===== src/rtl/mem_access_ctrl_if.sv =====
`default_nettype none
// ============================================================================
// mem_access_ctrl_if : data-memory request/response bundle
// Rev 1.0
// ============================================================================

interface mem_access_ctrl_if;
  logic        mem_req;
  logic        mem_we;
  logic [63:0] mem_addr;
  logic [63:0] mem_wdata;
  logic [1:0]  mem_size;
  logic        mem_ack;
  logic [63:0] mem_rdata;

  modport master (
    output mem_req,
    output mem_we,
    output mem_addr,
    output mem_wdata,
    output mem_size,
    input  mem_ack,
    input  mem_rdata
  );

  modport slave (
    input  mem_req,
    input  mem_we,
    input  mem_addr,
    input  mem_wdata,
    input  mem_size,
    output mem_ack,
    output mem_rdata
  );
endinterface

`default_nettype wire


===== src/rtl/mem_access_ctrl.sv =====
`default_nettype none
// ============================================================================
// mem_access_ctrl : MEM-stage controller, one outstanding data-memory access
// Rev 1.0
// ============================================================================

module mem_access_ctrl #(
  parameter int unsigned TIMEOUT = 16
) (
  input  logic               clk,
  input  logic               rst,
  input  logic               valid,
  input  logic [63:0]        ALUresult,
  input  logic [63:0]        WriteData,
  input  logic [4:0]         Rd,
  input  logic [1:0]         WB,
  input  logic [4:0]         M,
  mem_access_ctrl_if.master  bus,
  output logic               stall,
  output logic               wb_valid,
  output logic [63:0]        wb_data,
  output logic [4:0]         wb_Rd,
  output logic [1:0]         wb_WB,
  output logic               fault
);

  localparam int unsigned        c_cnt_w    = (TIMEOUT > 1) ? $clog2(TIMEOUT) : 1;
  localparam logic [c_cnt_w-1:0] c_cnt_last = c_cnt_w'(TIMEOUT - 1);

  typedef enum logic [0:0] {
    S_IDLE = 1'b0,
    S_BUSY = 1'b1
  } state_t;

  state_t             r_state;
  state_t             w_state_nxt;

  logic [63:0]        r_addr;
  logic [63:0]        r_wdata;
  logic [1:0]         r_size;
  logic               r_we;
  logic [4:0]         r_rd;
  logic [1:0]         r_wb;
  logic [c_cnt_w-1:0] r_cnt;

  logic               r_wb_valid;
  logic [63:0]        r_wb_data;
  logic [4:0]         r_wb_rd;
  logic [1:0]         r_wb_wb;
  logic               r_fault;

  logic               w_mem_op;
  logic               w_misaligned;
  logic               w_illegal;
  logic               w_stall;
  logic               w_accept;
  logic               w_alu_wb;
  logic               w_done;
  logic               w_fault_now;
  logic               w_timeout;
  logic [63:0]        w_load_data;

  assign w_mem_op = valid & (M[0] | M[1]);

  always_comb begin
    w_misaligned = 1'b0;
    case (M[3:2])
      2'b01:   w_misaligned = ALUresult[0];
      2'b10:   w_misaligned = |ALUresult[1:0];
      2'b11:   w_misaligned = |ALUresult[2:0];
      default: w_misaligned = 1'b0;
    endcase
  end

  assign w_illegal = (M[0] & M[1]) | M[4] | w_misaligned;

  always_comb begin
    w_load_data = bus.mem_rdata;
    case (r_size)
      2'b00:   w_load_data = {56'd0, bus.mem_rdata[7:0]};
      2'b01:   w_load_data = {48'd0, bus.mem_rdata[15:0]};
      2'b10:   w_load_data = {32'd0, bus.mem_rdata[31:0]};
      default: w_load_data = bus.mem_rdata;
    endcase
  end

  always_ff @(posedge clk or negedge rst) begin
    if (!rst) begin
      r_state <= S_IDLE;
    end else begin
      r_state <= w_state_nxt;
    end
  end

  // An ack arriving in the threshold cycle takes priority over the timeout.
  always_comb begin
    w_state_nxt = r_state;
    w_stall     = 1'b0;
    w_accept    = 1'b0;
    w_alu_wb    = 1'b0;
    w_done      = 1'b0;
    w_fault_now = 1'b0;
    w_timeout   = 1'b0;
    case (r_state)
      S_IDLE: begin
        if (w_mem_op) begin
          w_stall = 1'b1;
          if (w_illegal) begin
            w_fault_now = 1'b1;
          end else begin
            w_accept    = 1'b1;
            w_state_nxt = S_BUSY;
          end
        end else if (valid) begin
          w_alu_wb = 1'b1;
        end
      end
      S_BUSY: begin
        w_stall = 1'b1;
        if (bus.mem_ack) begin
          w_stall     = 1'b0;
          w_done      = 1'b1;
          w_state_nxt = S_IDLE;
        end else if (r_cnt == c_cnt_last) begin
          w_stall     = 1'b0;
          w_timeout   = 1'b1;
          w_state_nxt = S_IDLE;
        end
      end
      default: w_state_nxt = S_IDLE;
    endcase
  end

  always_ff @(posedge clk or negedge rst) begin
    if (!rst) begin
      r_addr     <= '0;
      r_wdata    <= '0;
      r_size     <= '0;
      r_we       <= 1'b0;
      r_rd       <= '0;
      r_wb       <= '0;
      r_cnt      <= '0;
      r_wb_valid <= 1'b0;
      r_wb_data  <= '0;
      r_wb_rd    <= '0;
      r_wb_wb    <= '0;
      r_fault    <= 1'b0;
    end else begin
      if (w_accept) begin
        r_addr  <= ALUresult;
        r_wdata <= WriteData;
        r_size  <= M[3:2];
        r_we    <= M[0];
        r_rd    <= Rd;
        r_wb    <= WB;
        r_cnt   <= '0;
      end else if (r_state == S_BUSY && !bus.mem_ack && r_cnt != c_cnt_last) begin
        r_cnt <= r_cnt + 1'b1;
      end

      r_wb_valid <= w_alu_wb | w_done | w_fault_now | w_timeout;
      r_fault    <= w_fault_now | w_timeout;

      if (w_alu_wb) begin
        r_wb_data <= ALUresult;
        r_wb_rd   <= Rd;
        r_wb_wb   <= WB;
      end else if (w_done) begin
        r_wb_data <= r_we ? 64'd0 : w_load_data;
        r_wb_rd   <= r_rd;
        r_wb_wb   <= r_wb;
      end else if (w_fault_now) begin
        r_wb_data <= '0;
        r_wb_rd   <= Rd;
        r_wb_wb   <= 2'b00;
      end else if (w_timeout) begin
        r_wb_data <= '0;
        r_wb_rd   <= r_rd;
        r_wb_wb   <= 2'b00;
      end
    end
  end

  // stall is combinational from live inputs, so it must be forced low in reset.
  assign stall         = rst & w_stall;
  assign bus.mem_req   = (r_state == S_BUSY);
  assign bus.mem_we    = r_we;
  assign bus.mem_addr  = r_addr;
  assign bus.mem_wdata = r_wdata;
  assign bus.mem_size  = r_size;

  assign wb_valid = r_wb_valid;
  assign wb_data  = r_wb_data;
  assign wb_Rd    = r_wb_rd;
  assign wb_WB    = r_wb_wb;
  assign fault    = r_fault;

endmodule

`default_nettype wire

===== src/flat_wrapper.sv =====
// flat-port wrapper written by rule: the top's interface ports become plain ports
module mem_access_ctrl_flat 
#(
  parameter int unsigned TIMEOUT = 16
)
  (clk, rst, valid, ALUresult, WriteData, Rd, WB, M, stall, wb_valid, wb_data, wb_Rd, wb_WB, fault, bus_mem_req, bus_mem_we, bus_mem_addr, bus_mem_wdata, bus_mem_size, bus_mem_ack, bus_mem_rdata);
  mem_access_ctrl_if bus_i ();
  input  logic clk;
  input  logic rst;
  input  logic valid;
  input  logic [63:0] ALUresult;
  input  logic [63:0] WriteData;
  input  logic [4:0] Rd;
  input  logic [1:0] WB;
  input  logic [4:0] M;
  output logic stall;
  output logic wb_valid;
  output logic [63:0] wb_data;
  output logic [4:0] wb_Rd;
  output logic [1:0] wb_WB;
  output logic fault;
  output wire logic [$bits(bus_i.mem_req)-1:0] bus_mem_req;
  output wire logic [$bits(bus_i.mem_we)-1:0] bus_mem_we;
  output wire logic [$bits(bus_i.mem_addr)-1:0] bus_mem_addr;
  output wire logic [$bits(bus_i.mem_wdata)-1:0] bus_mem_wdata;
  output wire logic [$bits(bus_i.mem_size)-1:0] bus_mem_size;
  input wire logic [$bits(bus_i.mem_ack)-1:0] bus_mem_ack;
  input wire logic [$bits(bus_i.mem_rdata)-1:0] bus_mem_rdata;
  assign bus_mem_req = bus_i.mem_req;
  assign bus_mem_we = bus_i.mem_we;
  assign bus_mem_addr = bus_i.mem_addr;
  assign bus_mem_wdata = bus_i.mem_wdata;
  assign bus_mem_size = bus_i.mem_size;
  assign bus_i.mem_ack = bus_mem_ack;
  assign bus_i.mem_rdata = bus_mem_rdata;
  mem_access_ctrl #(.TIMEOUT(TIMEOUT)) u_core (.clk(clk), .rst(rst), .valid(valid), .ALUresult(ALUresult), .WriteData(WriteData), .Rd(Rd), .WB(WB), .M(M), .bus(bus_i), .stall(stall), .wb_valid(wb_valid), .wb_data(wb_data), .wb_Rd(wb_Rd), .wb_WB(wb_WB), .fault(fault));
endmodule

===== config.mk =====
export PLATFORM = ihp-sg13g2
export DESIGN_NAME = mem_access_ctrl_flat
export DESIGN_NICKNAME = d
export VERILOG_FILES = /design/src/rtl/mem_access_ctrl_if.sv /design/src/rtl/mem_access_ctrl.sv /design/src/flat_wrapper.sv
export SDC_FILE = /design/constraint.sdc
export NUM_CORES = 1
export LEC_CHECK = 0
export BUFFER_PORTS_ARGS = -buffer_cell sg13g2_buf_4
export CAP_MARGIN = 15
export CORE_UTILIZATION = 47
export CTS_CLUSTER_SIZE = 8
export DETAILED_ROUTE_END_ITERATION = 16
export HOLD_SLACK_MARGIN = 0.12
export PLACE_DENSITY = 0.8
export SLEW_MARGIN = 20
export SYNTH_ARGS = -nofsm -noshare
export SYNTH_HDL_FRONTEND = slang
export SYNTH_SLANG_ARGS = --single-unit
export TNS_END_PERCENT = 30

===== constraint.sdc =====
create_clock -name clk -period 1.6 [get_ports clk]
set_clock_uncertainty 0.05 [all_clocks]
set_input_delay 0.08 -clock clk [delete_from_list [all_inputs] [get_ports clk]]
set_output_delay 0.08 -clock clk [all_outputs]
set_load 0.01 [all_outputs]

### Yosys cells after proc, flatten, opt, wreduce, memory -nomap -nowiden

Index checks and enable logic that the tools add are counted.

* multiplexer cells: 36
* bitwise logic cells: 11
* reduce and logical (&&, ||, !) cells: 8
* add/sub/neg operators: 1
* eq/ne operators: 7

Operators with widths (number)
* $mux 64: 5
* $pmux 64 s3: 1
* $mux 5: 4
* $mux 1: 17
* $mux 2: 4
* $mux 4: 2
* $or 1x1->1: 7
* $eq 2x2->1 const B: 3
* $add 4x1->4 const B: 1
* $eq 2x1->1 const B: 2
* $eq 4x4->1 const B: 1
* $ne 4x4->1 const B: 1
* $pmux 1 s2: 2
* $reduce_bool 4->1: 1
* $and 1x1->1: 3
* $pmux 1 s3: 1
* $reduce_or 3->1: 1
* $logic_and 1x1->1: 2
* $logic_not 2->1: 1
* $reduce_bool 2->1: 1
* $reduce_or 2->1: 1
* $logic_not 1->1: 1
* $not 1->1: 1

* register bits after elaboration: 216
* input bits: 208
* output and inout bits: 206
* word-level logic and storage cells: 76

### Longest topological paths before layout

Gate-level depths: netlist (run 1).

* word-level depth: 9
* depth in mapped cells: 8
* depth with buffers taken out: 5

### Worst setup path before layout (run 1)

OpenSTA, ideal clock, no wires.

* path type: register to register
* start: reg u_core.r_state, in the netlist u_core.bus.mem_req
* end: reg u_core.r_wb_data[34], in the netlist u_core.wb_data[34]
* arrival: 1.070 ns
* setup slack: 0.353 ns
* cell stages (with the launch flop): 9
* data required time: 1.423 ns
* buffers on the path: 3
* library setup time: 0.127 ns
* path through: dfrbpq_1 and2_1 and3_1 buf_1 and2_1 buf_1 buf_1 a22oi_1 o21ai_1

* word-level cells in the longest chain between the ends: 4
* elaborated cells on any way between the ends: 8
* classes of those cells: 7 x mux; 1 x reduce/logical

Ends and longest elaborated chain
* start, declared: RTL line mem_access_ctrl.sv:35 `state_t r_state;`
* start signal, assigned: RTL line mem_access_ctrl.sv:91 `r_state <= w_state_nxt;`
* $mux 1: RTL line mem_access_ctrl.sv:104 `case (r_state)`
* $mux 64: RTL line mem_access_ctrl.sv:172 `end else if (w_fault_now) begin`
* $mux 64: RTL line mem_access_ctrl.sv:168 `end else if (w_done) begin`
* $mux 64: RTL line mem_access_ctrl.sv:164 `if (w_alu_wb) begin`
* end signal, assigned: RTL line mem_access_ctrl.sv:165 `r_wb_data <= ALUresult;`
* end signal, assigned: RTL line mem_access_ctrl.sv:169 `r_wb_data <= r_we ? 64'd0 : w_load_data;`
* end, declared: RTL line mem_access_ctrl.sv:47 `logic [63:0] r_wb_data;`

Parallel ways exist; a longest one is shown, timed or not.
A chain may end at the register's enable or synchronous reset.

### Worst setup path after layout (run 1)

* start: in M[1]
* end: reg u_core.r_wb_data[23], in the netlist u_core.wb_data[23]

* word-level cells in the longest chain between the ends: 9
* elaborated cells on any way between the ends: 14
* classes of those cells: 8 x mux; 5 x bitwise; 1 x reduce/logical

Ends and longest elaborated chain
* start, declared: RTL line flat_wrapper.sv:15 `input logic [4:0] M;`
* $and 1x1->1: RTL line mem_access_ctrl.sv:75 `assign w_illegal = (M[0] & M[1]) | M[4] | w_misaligned;`
* $or 1x1->1 (2 in series): RTL line mem_access_ctrl.sv:75
* $mux 1: RTL line mem_access_ctrl.sv:108 `if (w_illegal) begin`
* $mux 1: RTL line mem_access_ctrl.sv:106 `if (w_mem_op) begin`
* $mux 1: RTL line mem_access_ctrl.sv:104
* $mux 64: RTL line mem_access_ctrl.sv:172
* $mux 64: RTL line mem_access_ctrl.sv:168
* $mux 64: RTL line mem_access_ctrl.sv:164

Parallel ways exist; a longest one is shown, timed or not.

==> results of run 1 <==
-- through the flow --
step | total power, uW | hold WS (ns) | util, % | instance area (um^2) | setup WS [ns]
floorplan | 10100 | 0.1256 | - | 15730 | 0.3533
global placement | 12060 | 0.1957 | 67.12 | 22210 | 0.1909
detailed placement | 12120 | 0.1999 | 67.12 | 22210 | 0.1397
CTS | 16690 | 0.2234 | 81.58 | 27000 | 0.04469
global route | 17380 | 0.2587 | 81.65 | 27020 | 0.01749
finish | 16970 | 0.2500 | 81.65 | 27020 | 0.08150
-- what timing repair did --
| action | CTS | global route |
|---|---|---|
| hold buffers | 208 | 0 |
| resized for setup | 0 | 4 |
| endpoints found under the hold margin | 221 | 0 |
| setup buffers | 0 | 1 |
| endpoints found under the setup margin | 0 | 19 |
-- registers in the layout, indices dropped and copies added (netlist names) --
name	count
u_core.r_rd	5
u_core.bus.mem_addr	64
u_core.wb_valid	1
u_core.wb_data	64
u_core.r_wb	2
u_core.r_cnt	4
u_core.bus.mem_req	1
u_core.bus.mem_we	1
u_core.fault	1
u_core.wb_WB	2
u_core.bus.mem_size	2
u_core.wb_Rd	5
u_core.bus.mem_wdata	64
-- layer usage --
layer | share of wire, % | track usage, % | wire (um)
Metal4 | 6.9 | 1.764 | 3729
Metal3 | 37 | 18.99 | 20310
Metal5 | 0 | 0 | 0
Metal2 | 56 | 41.33 | 30390
-- cell type report --
type,count,area (um^2)
Sequential cell,216,10580
Multi-Input combinational cell,322,4365
Inverter,70,381.0
Fill cell,941,6073
Clock buffer,33,1388
Timing Repair Buffer,723,10310
-- power groups by stage --
stage | Clock [uW] | Combinational, uW | Sequential, uW
after global placement | 0 | 2820 | 9250
after CTS | 4260 | 3200 | 9230
after floorplan | 0 | 737 | 9360
after detailed placement | 0 | 2860 | 9260
after global routing | 4500 | 3500 | 9380
final | 4340 | 3330 | 9300
-- final timing paths --
check | startpoint | end | slack (ns)
worst min register to register | u_core.wb_Rd[2] | u_core.wb_Rd[2] | 0.25
max in group asynchronous | rst | u_core.wb_data[45] | 0.51
worst min-delay path | u_core.wb_Rd[2] | u_core.wb_Rd[2] | 0.25
worst max-delay path | M[1] | u_core.wb_data[23] | 0.08
min in group asynchronous | rst | u_core.r_rd[3] | 0.48
worst max register to register | u_core.bus.mem_req | u_core.wb_data[37] | 0.11
-- cell usage after synthesis --
library cell | n | area (um^2)
sg13g2_nand3_1 | 2 | 18.14
sg13g2_nand4_1 | 1 | 10.89
sg13g2_mux2_1 | 142 | 2576
sg13g2_buf_2 | 9 | 81.65
sg13g2_buf_4 | 5 | 72.58
sg13g2_nor2b_1 | 3 | 27.22
sg13g2_a21o_1 | 2 | 25.40
sg13g2_or2_1 | 2 | 18.14
sg13g2_o21ai_1 | 71 | 644.1
sg13g2_buf_1 | 22 | 159.7
sg13g2_a21oi_1 | 2 | 18.14
sg13g2_nand2_1 | 6 | 43.55
sg13g2_a221oi_1 | 2 | 29.03
sg13g2_and3_1 | 2 | 25.40
sg13g2_nand3b_1 | 1 | 12.70
sg13g2_a21oi_2 | 1 | 14.52
sg13g2_nand2b_1 | 5 | 45.36
sg13g2_dfrbpq_1 | 216 | 10580
sg13g2_nor2_1 | 6 | 43.55
sg13g2_xor2_1 | 2 | 29.03
sg13g2_buf_8 | 4 | 94.35
sg13g2_a22oi_1 | 67 | 726.9
sg13g2_and2_1 | 4 | 36.29
sg13g2_nor3_1 | 1 | 9.072
sg13g2_inv_1 | 70 | 381.0
-- worst max-delay path: stages --
cell,delay [ns]
sg13g2_dlygate4sd3_1,0.38
sg13g2_buf_4,0.08
sg13g2_or2_1,0.15
sg13g2_nor2_2,0.13
sg13g2_buf_8,0.13
sg13g2_buf_4,0.12
sg13g2_a22oi_1,0.10
sg13g2_dlygate4sd3_1,0.42
sg13g2_o21ai_1,0.04
-- cell families (layout without fill, tap and decap cells) --
family / Yosys count / count (layout) / synth area share (%)
buffers and inverters: 110 / 826 / 5.019
AO/OA/AOI/OAI: 145 / 145 / 9.272
XOR/XNOR: 2 / 2 / 0.1846
multiplexers: 142 / 142 / 16.38
AND/OR/NAND/NOR: 33 / 33 / 1.846
flip-flops: 216 / 216 / 67.29
==> impl_metrics.xml, run 1 <==
<?xml version="1.0" encoding="UTF-8"?>
<metrics>
  <group name="synth">
    <metric name="synth_warnings" unit="">1</metric>
    <metric name="number_of_synthesized_register_bits" unit="">216</metric>
    <metric name="postSynthNetCount" unit="">856</metric>
    <metric name="ys_seq_area_share" unit="%">67.29</metric>
    <metric name="postSynthAreaPerCell" unit="um^2">24.27</metric>
    <metric name="netlist_area" unit="um^2">15730</metric>
    <metric name="netlist-cell-type-count" unit="">25</metric>
    <metric name="syn_inst" unit="">648</metric>
  </group>
  <group name="global_routing">
    <metric name="grt_pass1_vias" unit="">8729</metric>
    <metric name="grt_first_pass_wirelength" unit="mm">77.57</metric>
    <metric name="grt.total_usage" unit="%">14.83</metric>
    <metric name="grt_antenna_before_repair" unit="">0</metric>
    <metric name="largest_net_degree_at_the_start_of_global_routing" unit="">9</metric>
    <metric name="globalRouteOverflowTotal" unit="">0</metric>
  </group>
  <group name="die">
    <metric name="fp.dieH" unit="um">217.9</metric>
    <metric name="fp.dieArea" unit="um^2">47490</metric>
    <metric name="row_count" unit="">48</metric>
    <metric name="start_util" unit="%">47.52</metric>
    <metric name="io-pin-count" unit="">414</metric>
    <metric name="n_tap_cell" unit="">0</metric>
    <metric name="die-width" unit="um">217.9</metric>
    <metric name="core_region_area" unit="um^2">33090</metric>
  </group>
  <group name="power">
    <metric name="power_report.internal_total" unit="uW">13590</metric>
    <metric name="share_clk_of_total_power" unit="%">25.6</metric>
    <metric name="sw_frac_of_total" unit="%">19.89</metric>
    <metric name="p_leak" unit="uW">0.7438</metric>
    <metric name="max-vdd-ir-drop" unit="mV">6.510</metric>
    <metric name="seqPwrFrac" unit="%">54.8</metric>
    <metric name="power.share.combinational" unit="%">19.6</metric>
    <metric name="pwr_density_cell" unit="nW/um^2">627.9</metric>
    <metric name="total_switching_power" unit="uW">3375</metric>
  </group>
  <group name="layout">
    <metric name="diodes" unit="">0</metric>
    <metric name="layout_common_cells" unit="">423 x sg13g2_buf_4, 216 x sg13g2_dfrbpq_1, 208 x sg13g2_dlygate4sd3_1</metric>
    <metric name="post_route_cells_drive_above_1_share" unit="%">35.41</metric>
    <metric name="areaGrowthSynthToFinish" unit="%">71.82</metric>
    <metric name="num-nets-final" unit="">1573</metric>
    <metric name="layout_commonest_cell" unit="">sg13g2_buf_4</metric>
    <metric name="layoutNonFillerInstCount" unit="">1364</metric>
  </group>
  <group name="route">
    <metric name="drc_violation_count_after_routing" unit="">0</metric>
    <metric name="wire_per_inst" unit="um">39.91</metric>
    <metric name="detailedRoute.firstIterationViolations" unit="">581</metric>
    <metric name="ant_nets" unit="">0</metric>
    <metric name="route.final.wire_length" unit="mm">54.43</metric>
    <metric name="vias" unit="">8531</metric>
    <metric name="first_pass_iters" unit="">4</metric>
    <metric name="via_density_per_instance" unit="">6.254</metric>
  </group>
  <group name="clock_network">
    <metric name="clock_input_transition_at_the_sequential_cells_of_the_worst_setup_and_hold_paths" unit="ns">0.03</metric>
    <metric name="tritoncts.num_buffers" unit="">32</metric>
    <metric name="cts_tree" unit="">built</metric>
    <metric name="number_of_buffers_between_clock_root_and_the_deepest_sink" unit="">3</metric>
    <metric name="clock_sink_count" unit="">216</metric>
    <metric name="ctsHtreeMaxLevel" unit="">2</metric>
    <metric name="cts_root_buf" unit="">sg13g2_buf_8</metric>
    <metric name="worstSkewPairLatency" unit="ns">0.30</metric>
  </group>
  <group name="worst_hold_path">
    <metric name="worst_hold_path.num_cells" unit="">2</metric>
    <metric name="min-delay-path-class" unit="">flop to flop</metric>
  </group>
  <group name="timing">
    <metric name="drv_fanout" unit="">0</metric>
    <metric name="max_slew.worst_pin.slew" unit="ns">0.2876</metric>
    <metric name="final_max_slew_viol_count" unit="">0</metric>
    <metric name="grt_setup_unrepaired" unit="">no</metric>
    <metric name="min_period" unit="ns">1.518</metric>
    <metric name="finalSetupViolCount" unit="">0</metric>
    <metric name="tns" unit="ns">0</metric>
    <metric name="finalHoldViolations" unit="">0</metric>
    <metric name="final.period_utilization" unit="%">94.91</metric>
    <metric name="fmax_achieved" unit="MHz">658.5</metric>
    <metric name="worst_slew_margin_rel" unit="%">88.53</metric>
  </group>
  <group name="place">
    <metric name="detailedPlacementHpwl" unit="mm">34.34</metric>
    <metric name="placed_cells" unit="">1122</metric>
    <metric name="number_of_port_buffers" unit="">413</metric>
    <metric name="place.gp.congestion" unit="">0.5863</metric>
  </group>
  <group name="status">
    <metric name="run_status" unit="">completed</metric>
  </group>
  <group name="worst_setup_path">
    <metric name="critPathCaptureType" unit="">flop</metric>
    <metric name="rr_worst_depth" unit="">6</metric>
    <metric name="cp-start-kind" unit="">primary input</metric>
    <metric name="cp_max_fo" unit="">8</metric>
    <metric name="endpoint_required_time_on_the_critical_path" unit="ns">1.72</metric>
    <metric name="critical_path_class" unit="">primary input to flop</metric>
    <metric name="cp_data_arrival_time" unit="ns">1.64</metric>
  </group>
  <group name="flow_run">
    <metric name="cap_viol_max_count" unit="">0</metric>
  </group>
</metrics>
Power figures use the tool's default switching activity.
==> run 2: changes to the inputs <==
clock period = 2 ns   (was 1.6 ns; I/O delays follow)
==> run 2 against run 1 <==
  * Clock power decreased by 21%
  * Sequential share of layout area fell by 0.055 points
  * Via count is 0.98% lower
  * Sequential power shrank 20%
  * Largest cell class unchanged
  * Largest power group unchanged
  * Highest routed layer is now Metal5
==> impl_metrics.xml, run 2 (same netlist as run 1, synthesis figures left out) <==
<?xml version="1.0" encoding="UTF-8"?>
<metrics>
  <group name="status">
    <metric name="run_status" unit="">completed</metric>
  </group>
  <group name="timing">
    <metric name="worst_hold_slack" unit="ns">0.1711</metric>
    <metric name="finalSetupViolCount" unit="">0</metric>
    <metric name="finalHoldViolations" unit="">0</metric>
    <metric name="worst_slew_margin_rel" unit="%">81.97</metric>
    <metric name="max_slew.worst_pin.slew" unit="ns">0.4522</metric>
    <metric name="grt_setup_unrepaired" unit="">no</metric>
    <metric name="fmax_achieved" unit="MHz">526.8</metric>
    <metric name="final.period_utilization" unit="%">94.91</metric>
    <metric name="tns" unit="ns">0</metric>
    <metric name="final_critical_path_setup_slack" unit="ns">0.1018</metric>
    <metric name="min_period" unit="ns">1.898</metric>
    <metric name="final_max_slew_viol_count" unit="">0</metric>
    <metric name="drv_fanout" unit="">0</metric>
  </group>
  <group name="worst_setup_path">
    <metric name="cp-start-kind" unit="">flop</metric>
    <metric name="critical_path_class" unit="">flop to flop</metric>
    <metric name="crit_path_cell_trace" unit="">nand2b_1 &gt; nor2_1 &gt; buf_1 &gt; buf_1 &gt; buf_1 &gt; a22oi_1 &gt; dlygate4sd3_1 &gt; o21ai_1</metric>
    <metric name="cp_data_arrival_time" unit="ns">2.00</metric>
    <metric name="critical_path.slowest_cell" unit="">sg13g2_dlygate4sd3_1</metric>
    <metric name="cp_common_cell" unit="">sg13g2_buf_1</metric>
    <metric name="cp_max_fo" unit="">8</metric>
    <metric name="critPathCaptureType" unit="">flop</metric>
    <metric name="endpoint_required_time_on_the_critical_path" unit="ns">2.10</metric>
    <metric name="max_stage_delay" unit="ns">0.41</metric>
  </group>
  <group name="die">
    <metric name="fp.dieH" unit="um">217.9</metric>
    <metric name="core_region_area" unit="um^2">33090</metric>
    <metric name="start_util" unit="%">47.52</metric>
    <metric name="n_tap_cell" unit="">0</metric>
    <metric name="io-pin-count" unit="">414</metric>
    <metric name="row_count" unit="">48</metric>
    <metric name="fp.dieArea" unit="um^2">47490</metric>
    <metric name="die-width" unit="um">217.9</metric>
  </group>
  <group name="clock_network">
    <metric name="worstSkewPairLatency" unit="ns">0.30</metric>
    <metric name="clock_input_transition_at_the_sequential_cells_of_the_worst_setup_and_hold_paths" unit="ns">0.03</metric>
    <metric name="ctsHtreeMaxLevel" unit="">2</metric>
    <metric name="cts_root_buf" unit="">sg13g2_buf_8</metric>
    <metric name="number_of_buffers_between_clock_root_and_the_deepest_sink" unit="">3</metric>
    <metric name="cts_tree" unit="">built</metric>
    <metric name="tritoncts.num_buffers" unit="">32</metric>
    <metric name="post_cts.repair.setup_buffers" unit="">0</metric>
    <metric name="clock_sink_count" unit="">216</metric>
  </group>
  <group name="power">
    <metric name="max-vdd-ir-drop" unit="mV">4.631</metric>
    <metric name="p_leak" unit="uW">0.7380</metric>
    <metric name="pwr_density_cell" unit="nW/um^2">500.1</metric>
    <metric name="design_power_total" unit="uW">13530</metric>
  </group>
  <group name="route">
    <metric name="drc_violation_count_after_routing" unit="">0</metric>
    <metric name="route.final.wire_length" unit="mm">53.25</metric>
    <metric name="first_pass_iters" unit="">4</metric>
    <metric name="ant_nets" unit="">0</metric>
    <metric name="wire_per_inst" unit="um">38.70</metric>
    <metric name="via_density_per_instance" unit="">6.139</metric>
    <metric name="vias" unit="">8447</metric>
    <metric name="detailedRoute.firstIterationViolations" unit="">574</metric>
  </group>
  <group name="place">
    <metric name="worst_slack_at_placement" unit="ns">0.3933</metric>
    <metric name="place.gp.congestion" unit="">0.5849</metric>
    <metric name="detailedPlacementHpwl" unit="mm">34.06</metric>
    <metric name="number_of_port_buffers" unit="">413</metric>
  </group>
  <group name="flow_run">
    <metric name="cap_viol_max_count" unit="">0</metric>
  </group>
  <group name="layout">
    <metric name="layout_commonest_cell" unit="">sg13g2_buf_4</metric>
    <metric name="post_route_cells_drive_above_1_share" unit="%">33.21</metric>
    <metric name="layout_common_cells" unit="">416 x sg13g2_buf_4, 219 x sg13g2_dlygate4sd3_1, 216 x sg13g2_dfrbpq_1</metric>
    <metric name="filler_cell_count" unit="">947</metric>
    <metric name="num-nets-final" unit="">1585</metric>
    <metric name="areaGrowthSynthToFinish" unit="%">72.06</metric>
    <metric name="diodes" unit="">0</metric>
    <metric name="layout.core_utilization" unit="%">81.77</metric>
  </group>
  <group name="global_routing">
    <metric name="grt.total_usage" unit="%">14.46</metric>
    <metric name="globalRouteOverflowTotal" unit="">0</metric>
    <metric name="largest_net_degree_at_the_start_of_global_routing" unit="">9</metric>
    <metric name="grt_first_pass_wirelength" unit="mm">76.11</metric>
    <metric name="grt_pass1_vias" unit="">8718</metric>
    <metric name="grt_antenna_before_repair" unit="">0</metric>
  </group>
  <group name="worst_hold_path">
    <metric name="min-delay-path-class" unit="">primary input to flop</metric>
  </group>
</metrics>
run 2: cell types whose count changed in the layout (fill, tap and decap cells not counted), sizes merged:
cell	previous run	this run
dlygate4sd3	208	219
buf	548	549
run 2: cell type report:
type,instances,area (um^2),share of cell area [%]
clock buffer,33,1388,5.129
inverter,70,381.0,1.408
timing repair buffer,735,10350,38.25
multi-input combinational,322,4358,16.11
sequential,216,10580,39.10
run 2: metal layers:
| metal | vias to the layer above | wire length [um] | global-route usage (%) |
|---|---|---|---|
| Metal1 | 3922 | - | - |
| Metal2 | 4158 | 30040 | 40.47 |
| Metal3 | 364 | 19920 | 18.70 |
| Metal4 | 3 | 3271 | 1.318 |
| Metal5 | - | 11 | 0 |
run 2: worst paths after layout:
kind | from | cells past startpoint | slack [ns] | end
min reg2reg | u_core.wb_Rd[2] | 2 | 0.25 | u_core.wb_Rd[2]
max | u_core.bus.mem_req | 8 | 0.10 | u_core.wb_data[37]
min in group asynchronous | rst | 2 | 0.35 | u_core.bus.mem_addr[7]
max reg2reg | u_core.bus.mem_req | 8 | 0.10 | u_core.wb_data[37]
max in group asynchronous | rst | 5 | 0.77 | u_core.bus.mem_addr[52]
min | M[1] | 4 | 0.17 | u_core.fault
run 2: power by group:
group	internal (uW)	total [uW]	switching, uW
combinational	1640	2650	1010
sequential	7020	7430	408
clock	2210	3450	1250
total	10900	13500	2660
run 2: metrics by stage:
stage | std cells | cell area, um^2
after floorplan | 648 | 15730
after global placement | 1124 | 22090
after detailed placement | 1124 | 22090
after CTS | 1376 | 27060
after global routing | 1376 | 27060
final | 1376 | 27060
run 2: timing repair:
item | CTS | global route
hold buffers | 219 | 0
hold endpoints to repair | 216 | 0
setup endpoints to repair | 0 | 4
resized for setup | 0 | 1
run 2: critical path: cells and delay by family (launching register included):
kind | cells | cell delay, ns
buf+inv | 4 | 1.04
compound gates | 2 | 0.16
simple gates | 2 | 0.28
flops | 1 | 0.22
==> run 3: changes to the inputs <==
ABC_AREA = 1   (was unset)
PLACE_DENSITY = 0.79   (was 0.8)
==> run 3 against run 2 <==
  * Global-route usage shrank 0.076 points
  * Sequential power grew 3%
  * Critical endpoint is now u_core.bus.mem_wdata[50]
  * Critical path type is now primary input to flop
  * Cell count grew 1.2%
  * Register-to-register slack gained 0.08 ns
==> impl_metrics.xml, run 3 <==
<?xml version="1.0" encoding="UTF-8"?>
<metrics>
  <group name="route">
    <metric name="vias" unit="">8343</metric>
    <metric name="ant_nets" unit="">0</metric>
    <metric name="route.final.wire_length" unit="mm">54.03</metric>
    <metric name="drc_violation_count_after_routing" unit="">0</metric>
    <metric name="first_pass_iters" unit="">4</metric>
    <metric name="detailedRoute.firstIterationViolations" unit="">539</metric>
    <metric name="dr_wl_metal3" unit="mm">24.87</metric>
    <metric name="metal2Wirelength" unit="mm">26.72</metric>
    <metric name="metal4WireLength" unit="mm">2.257</metric>
    <metric name="wire_per_inst" unit="um">38.79</metric>
    <metric name="top_layer_used" unit="">Metal5</metric>
    <metric name="via_density_per_instance" unit="">5.989</metric>
  </group>
  <group name="clock_network">
    <metric name="worstSkewPairLatency" unit="ns">0.30</metric>
    <metric name="cts_root_buf" unit="">sg13g2_buf_8</metric>
    <metric name="clock_input_transition_at_the_sequential_cells_of_the_worst_setup_and_hold_paths" unit="ns">0.03</metric>
    <metric name="number_of_buffers_between_clock_root_and_the_deepest_sink" unit="">3</metric>
    <metric name="cts_tree" unit="">built</metric>
    <metric name="tritoncts.num_buffers" unit="">32</metric>
    <metric name="ctsHtreeMaxLevel" unit="">2</metric>
    <metric name="clock_sink_count" unit="">216</metric>
  </group>
  <group name="worst_setup_path">
    <metric name="endpoint_required_time_on_the_critical_path" unit="ns">2.12</metric>
    <metric name="cp_data_arrival_time" unit="ns">1.98</metric>
    <metric name="cp-start-kind" unit="">primary input</metric>
    <metric name="crit_path_cell_trace" unit="">dlygate4sd3_1 &gt; buf_4 &gt; inv_1 &gt; nor3_2 &gt; dlygate4sd3_1 &gt; inv_2 &gt; nor2_2 &gt; buf_8 &gt; buf_1 &gt; buf_1 &gt; mux2_1</metric>
    <metric name="critical_path.slowest_cell" unit="">sg13g2_dlygate4sd3_1</metric>
    <metric name="critPathCaptureType" unit="">flop</metric>
    <metric name="cp_max_fo" unit="">8</metric>
    <metric name="critical_path_class" unit="">primary input to flop</metric>
    <metric name="max_stage_delay" unit="ns">0.42</metric>
  </group>
  <group name="timing">
    <metric name="finalSetupViolCount" unit="">0</metric>
    <metric name="final.period_utilization" unit="%">92.69</metric>
    <metric name="worst_slew_margin_rel" unit="%">88.12</metric>
    <metric name="final_max_slew_viol_count" unit="">0</metric>
    <metric name="finalHoldViolations" unit="">0</metric>
    <metric name="min_period" unit="ns">1.854</metric>
    <metric name="grt_setup_unrepaired" unit="">no</metric>
    <metric name="fmax_achieved" unit="MHz">539.4</metric>
    <metric name="max_slew.worst_pin.slew" unit="ns">0.2978</metric>
    <metric name="drv_fanout" unit="">0</metric>
    <metric name="tns" unit="ns">0</metric>
  </group>
  <group name="power">
    <metric name="power.share.combinational" unit="%">20.7</metric>
    <metric name="share_clk_of_total_power" unit="%">24.7</metric>
    <metric name="sw_frac_of_total" unit="%">20.21</metric>
    <metric name="max-vdd-ir-drop" unit="mV">6.276</metric>
    <metric name="seqPwrFrac" unit="%">54.7</metric>
    <metric name="power_report.internal_total" unit="uW">11130</metric>
    <metric name="p_leak" unit="uW">0.7546</metric>
    <metric name="total_switching_power" unit="uW">2819</metric>
    <metric name="pwr_density_cell" unit="nW/um^2">512.2</metric>
  </group>
  <group name="synth">
    <metric name="netlist-cell-type-count" unit="">25</metric>
    <metric name="synth-main-ff-cell" unit="">sg13g2_dfrbpq_1</metric>
    <metric name="postSynthAreaPerCell" unit="um^2">24.26</metric>
    <metric name="number_of_synthesized_register_bits" unit="">216</metric>
    <metric name="synthTopCellsByCount" unit="">216 x sg13g2_dfrbpq_1, 135 x sg13g2_mux2_1, 111 x sg13g2_nand2_1</metric>
    <metric name="synth_warnings" unit="">1</metric>
    <metric name="synth.most_common_cell" unit="">sg13g2_dfrbpq_1</metric>
    <metric name="cell_types_with_the_largest_area_share_after_synthesis" unit="">sg13g2_dfrbpq_1 65%, sg13g2_mux2_1 15%, sg13g2_nand2_1 5.0%, sg13g2_a22oi_1 4.6%, sg13g2_nand2_2 2.9%</metric>
    <metric name="ys_seq_area_share" unit="%">65.39</metric>
    <metric name="postSynthNetCount" unit="">875</metric>
    <metric name="synth_top_area_share" unit="%">65.39</metric>
    <metric name="netlist_area" unit="um^2">16180</metric>
    <metric name="yosysTopAreaCell" unit="">sg13g2_dfrbpq_1</metric>
    <metric name="syn_inst" unit="">667</metric>
  </group>
  <group name="place">
    <metric name="number_of_port_buffers" unit="">413</metric>
    <metric name="place_area" unit="um^2">22320</metric>
    <metric name="place.gp.congestion" unit="">0.6160</metric>
    <metric name="detailedPlacementHpwl" unit="mm">35.32</metric>
  </group>
  <group name="global_routing">
    <metric name="grt.total_usage" unit="%">14.38</metric>
    <metric name="grt_first_pass_wirelength" unit="mm">77.52</metric>
    <metric name="grt_antenna_before_repair" unit="">0</metric>
    <metric name="grt_pass1_vias" unit="">9003</metric>
    <metric name="largest_net_degree_at_the_start_of_global_routing" unit="">9</metric>
    <metric name="globalRouteOverflowTotal" unit="">0</metric>
  </group>
  <group name="die">
    <metric name="fp.dieH" unit="um">220.6</metric>
    <metric name="start_util" unit="%">48.14</metric>
    <metric name="fp.dieArea" unit="um^2">48650</metric>
    <metric name="io-pin-count" unit="">414</metric>
    <metric name="row_count" unit="">48</metric>
    <metric name="core_region_area" unit="um^2">33620</metric>
    <metric name="n_tap_cell" unit="">0</metric>
    <metric name="die-width" unit="um">220.6</metric>
  </group>
  <group name="layout">
    <metric name="filler_cell_count" unit="">1013</metric>
    <metric name="final_design_area_no_fill" unit="um^2">27240</metric>
    <metric name="areaGrowthSynthToFinish" unit="%">68.29</metric>
    <metric name="multi_input_area" unit="um^2">4864</metric>
    <metric name="post_route_cells_drive_above_1_share" unit="%">37.11</metric>
    <metric name="num-nets-final" unit="">1602</metric>
    <metric name="sequential_cell_area" unit="um^2">10580</metric>
    <metric name="layout_commonest_cell" unit="">sg13g2_buf_4</metric>
    <metric name="layout_common_cells" unit="">414 x sg13g2_buf_4, 216 x sg13g2_dfrbpq_1, 212 x sg13g2_dlygate4sd3_1</metric>
    <metric name="diodes" unit="">0</metric>
  </group>
  <group name="worst_hold_path">
    <metric name="min-delay-path-class" unit="">flop to flop</metric>
  </group>
  <group name="status">
    <metric name="run_status" unit="">completed</metric>
  </group>
  <group name="flow_run">
    <metric name="cap_viol_max_count" unit="">0</metric>
  </group>
</metrics>
run 3: changes by cell type after synthesis, sizes merged, moves of 5 or more:
cell   delta
nor2     +12
mux2      -7
nand2   +148
inv      -57
a21oi     +5
o21ai    -65
run 3: timing repair:
action,CTS,global route
hold buffers,212,0
setup endpoints to repair,0,25
setup buffers,0,5
gates resized for setup,0,1
hold endpoints to repair,217,0
run 3: path summary, 6_finish.rpt:
path	start	endpoint	slack (ns)	cells past startpoint
max	valid	u_core.bus.mem_wdata[50]	0.15	11
min	u_core.wb_data[40]	u_core.wb_data[40]	0.24	2
max reg2reg	u_core.bus.mem_req	u_core.wb_data[25]	0.18	9
min reg2reg	u_core.wb_data[40]	u_core.wb_data[40]	0.24	2
max in group asynchronous	rst	u_core.bus.mem_wdata[22]	0.79	5
min in group asynchronous	rst	u_core.wb_data[9]	0.50	3
run 3: layout make-up:
cell class,instances,share of cell area [%]
Sequential cell,216,38.85
Multi-Input combinational cell,401,17.86
Inverter,13,0.3264
Clock buffer,33,5.096
Timing Repair Buffer,730,37.87
run 3: worst max-delay path: cells and delay by family:
| kind | cells | cell delay [ns] |
|---|---|---|
| buf+inv | 8 | 1.45 |
| simple gates | 2 | 0.18 |
| mux | 1 | 0.24 |
run 3: layer usage:
metal   global-route usage [%]  up-vias
Metal5                  0.1227        -
Metal4                  0.6315       10
Metal3                   23.05      293
Metal2                   34.92     4088
Metal1                       -     3952
run 3: metrics by stage:
step	std cells	total power [uW]	hold slack, ns	util [%]	setup slack (ns)
after floorplan	667	8356	0.1470	-	0.9188
after global placement	1143	10030	0.2263	66.41	0.5399
after detailed placement	1143	10080	0.2262	66.41	0.4958
after CTS	1388	13750	0.2410	80.83	0.09978
after global routing	1393	14310	0.2519	81.02	0.07041
final	1393	13950	0.2406	81.02	0.1461
run 3: cell families (layout without fill, tap and decap cells):
logic type,Yosys count,in the layout,synth area share [%]
multiplexers,135,135,15.14
buffers and inverters,50,776,4.564
AND/OR/NAND/NOR,183,183,9.452
AO/OA/AOI/OAI,83,83,5.456
flip-flops,216,216,65.39
run 3: power by group through the flow:
stage	registers (uW)	logic, uW	clock network [uW]
2_1_floorplan	7680	679	0
3_3_place_gp	7580	2450	0
3_5_place_dp	7590	2490	0
4_1_cts	7560	2770	3420
5_1_grt	7690	3040	3580
6_report	7630	2880	3440
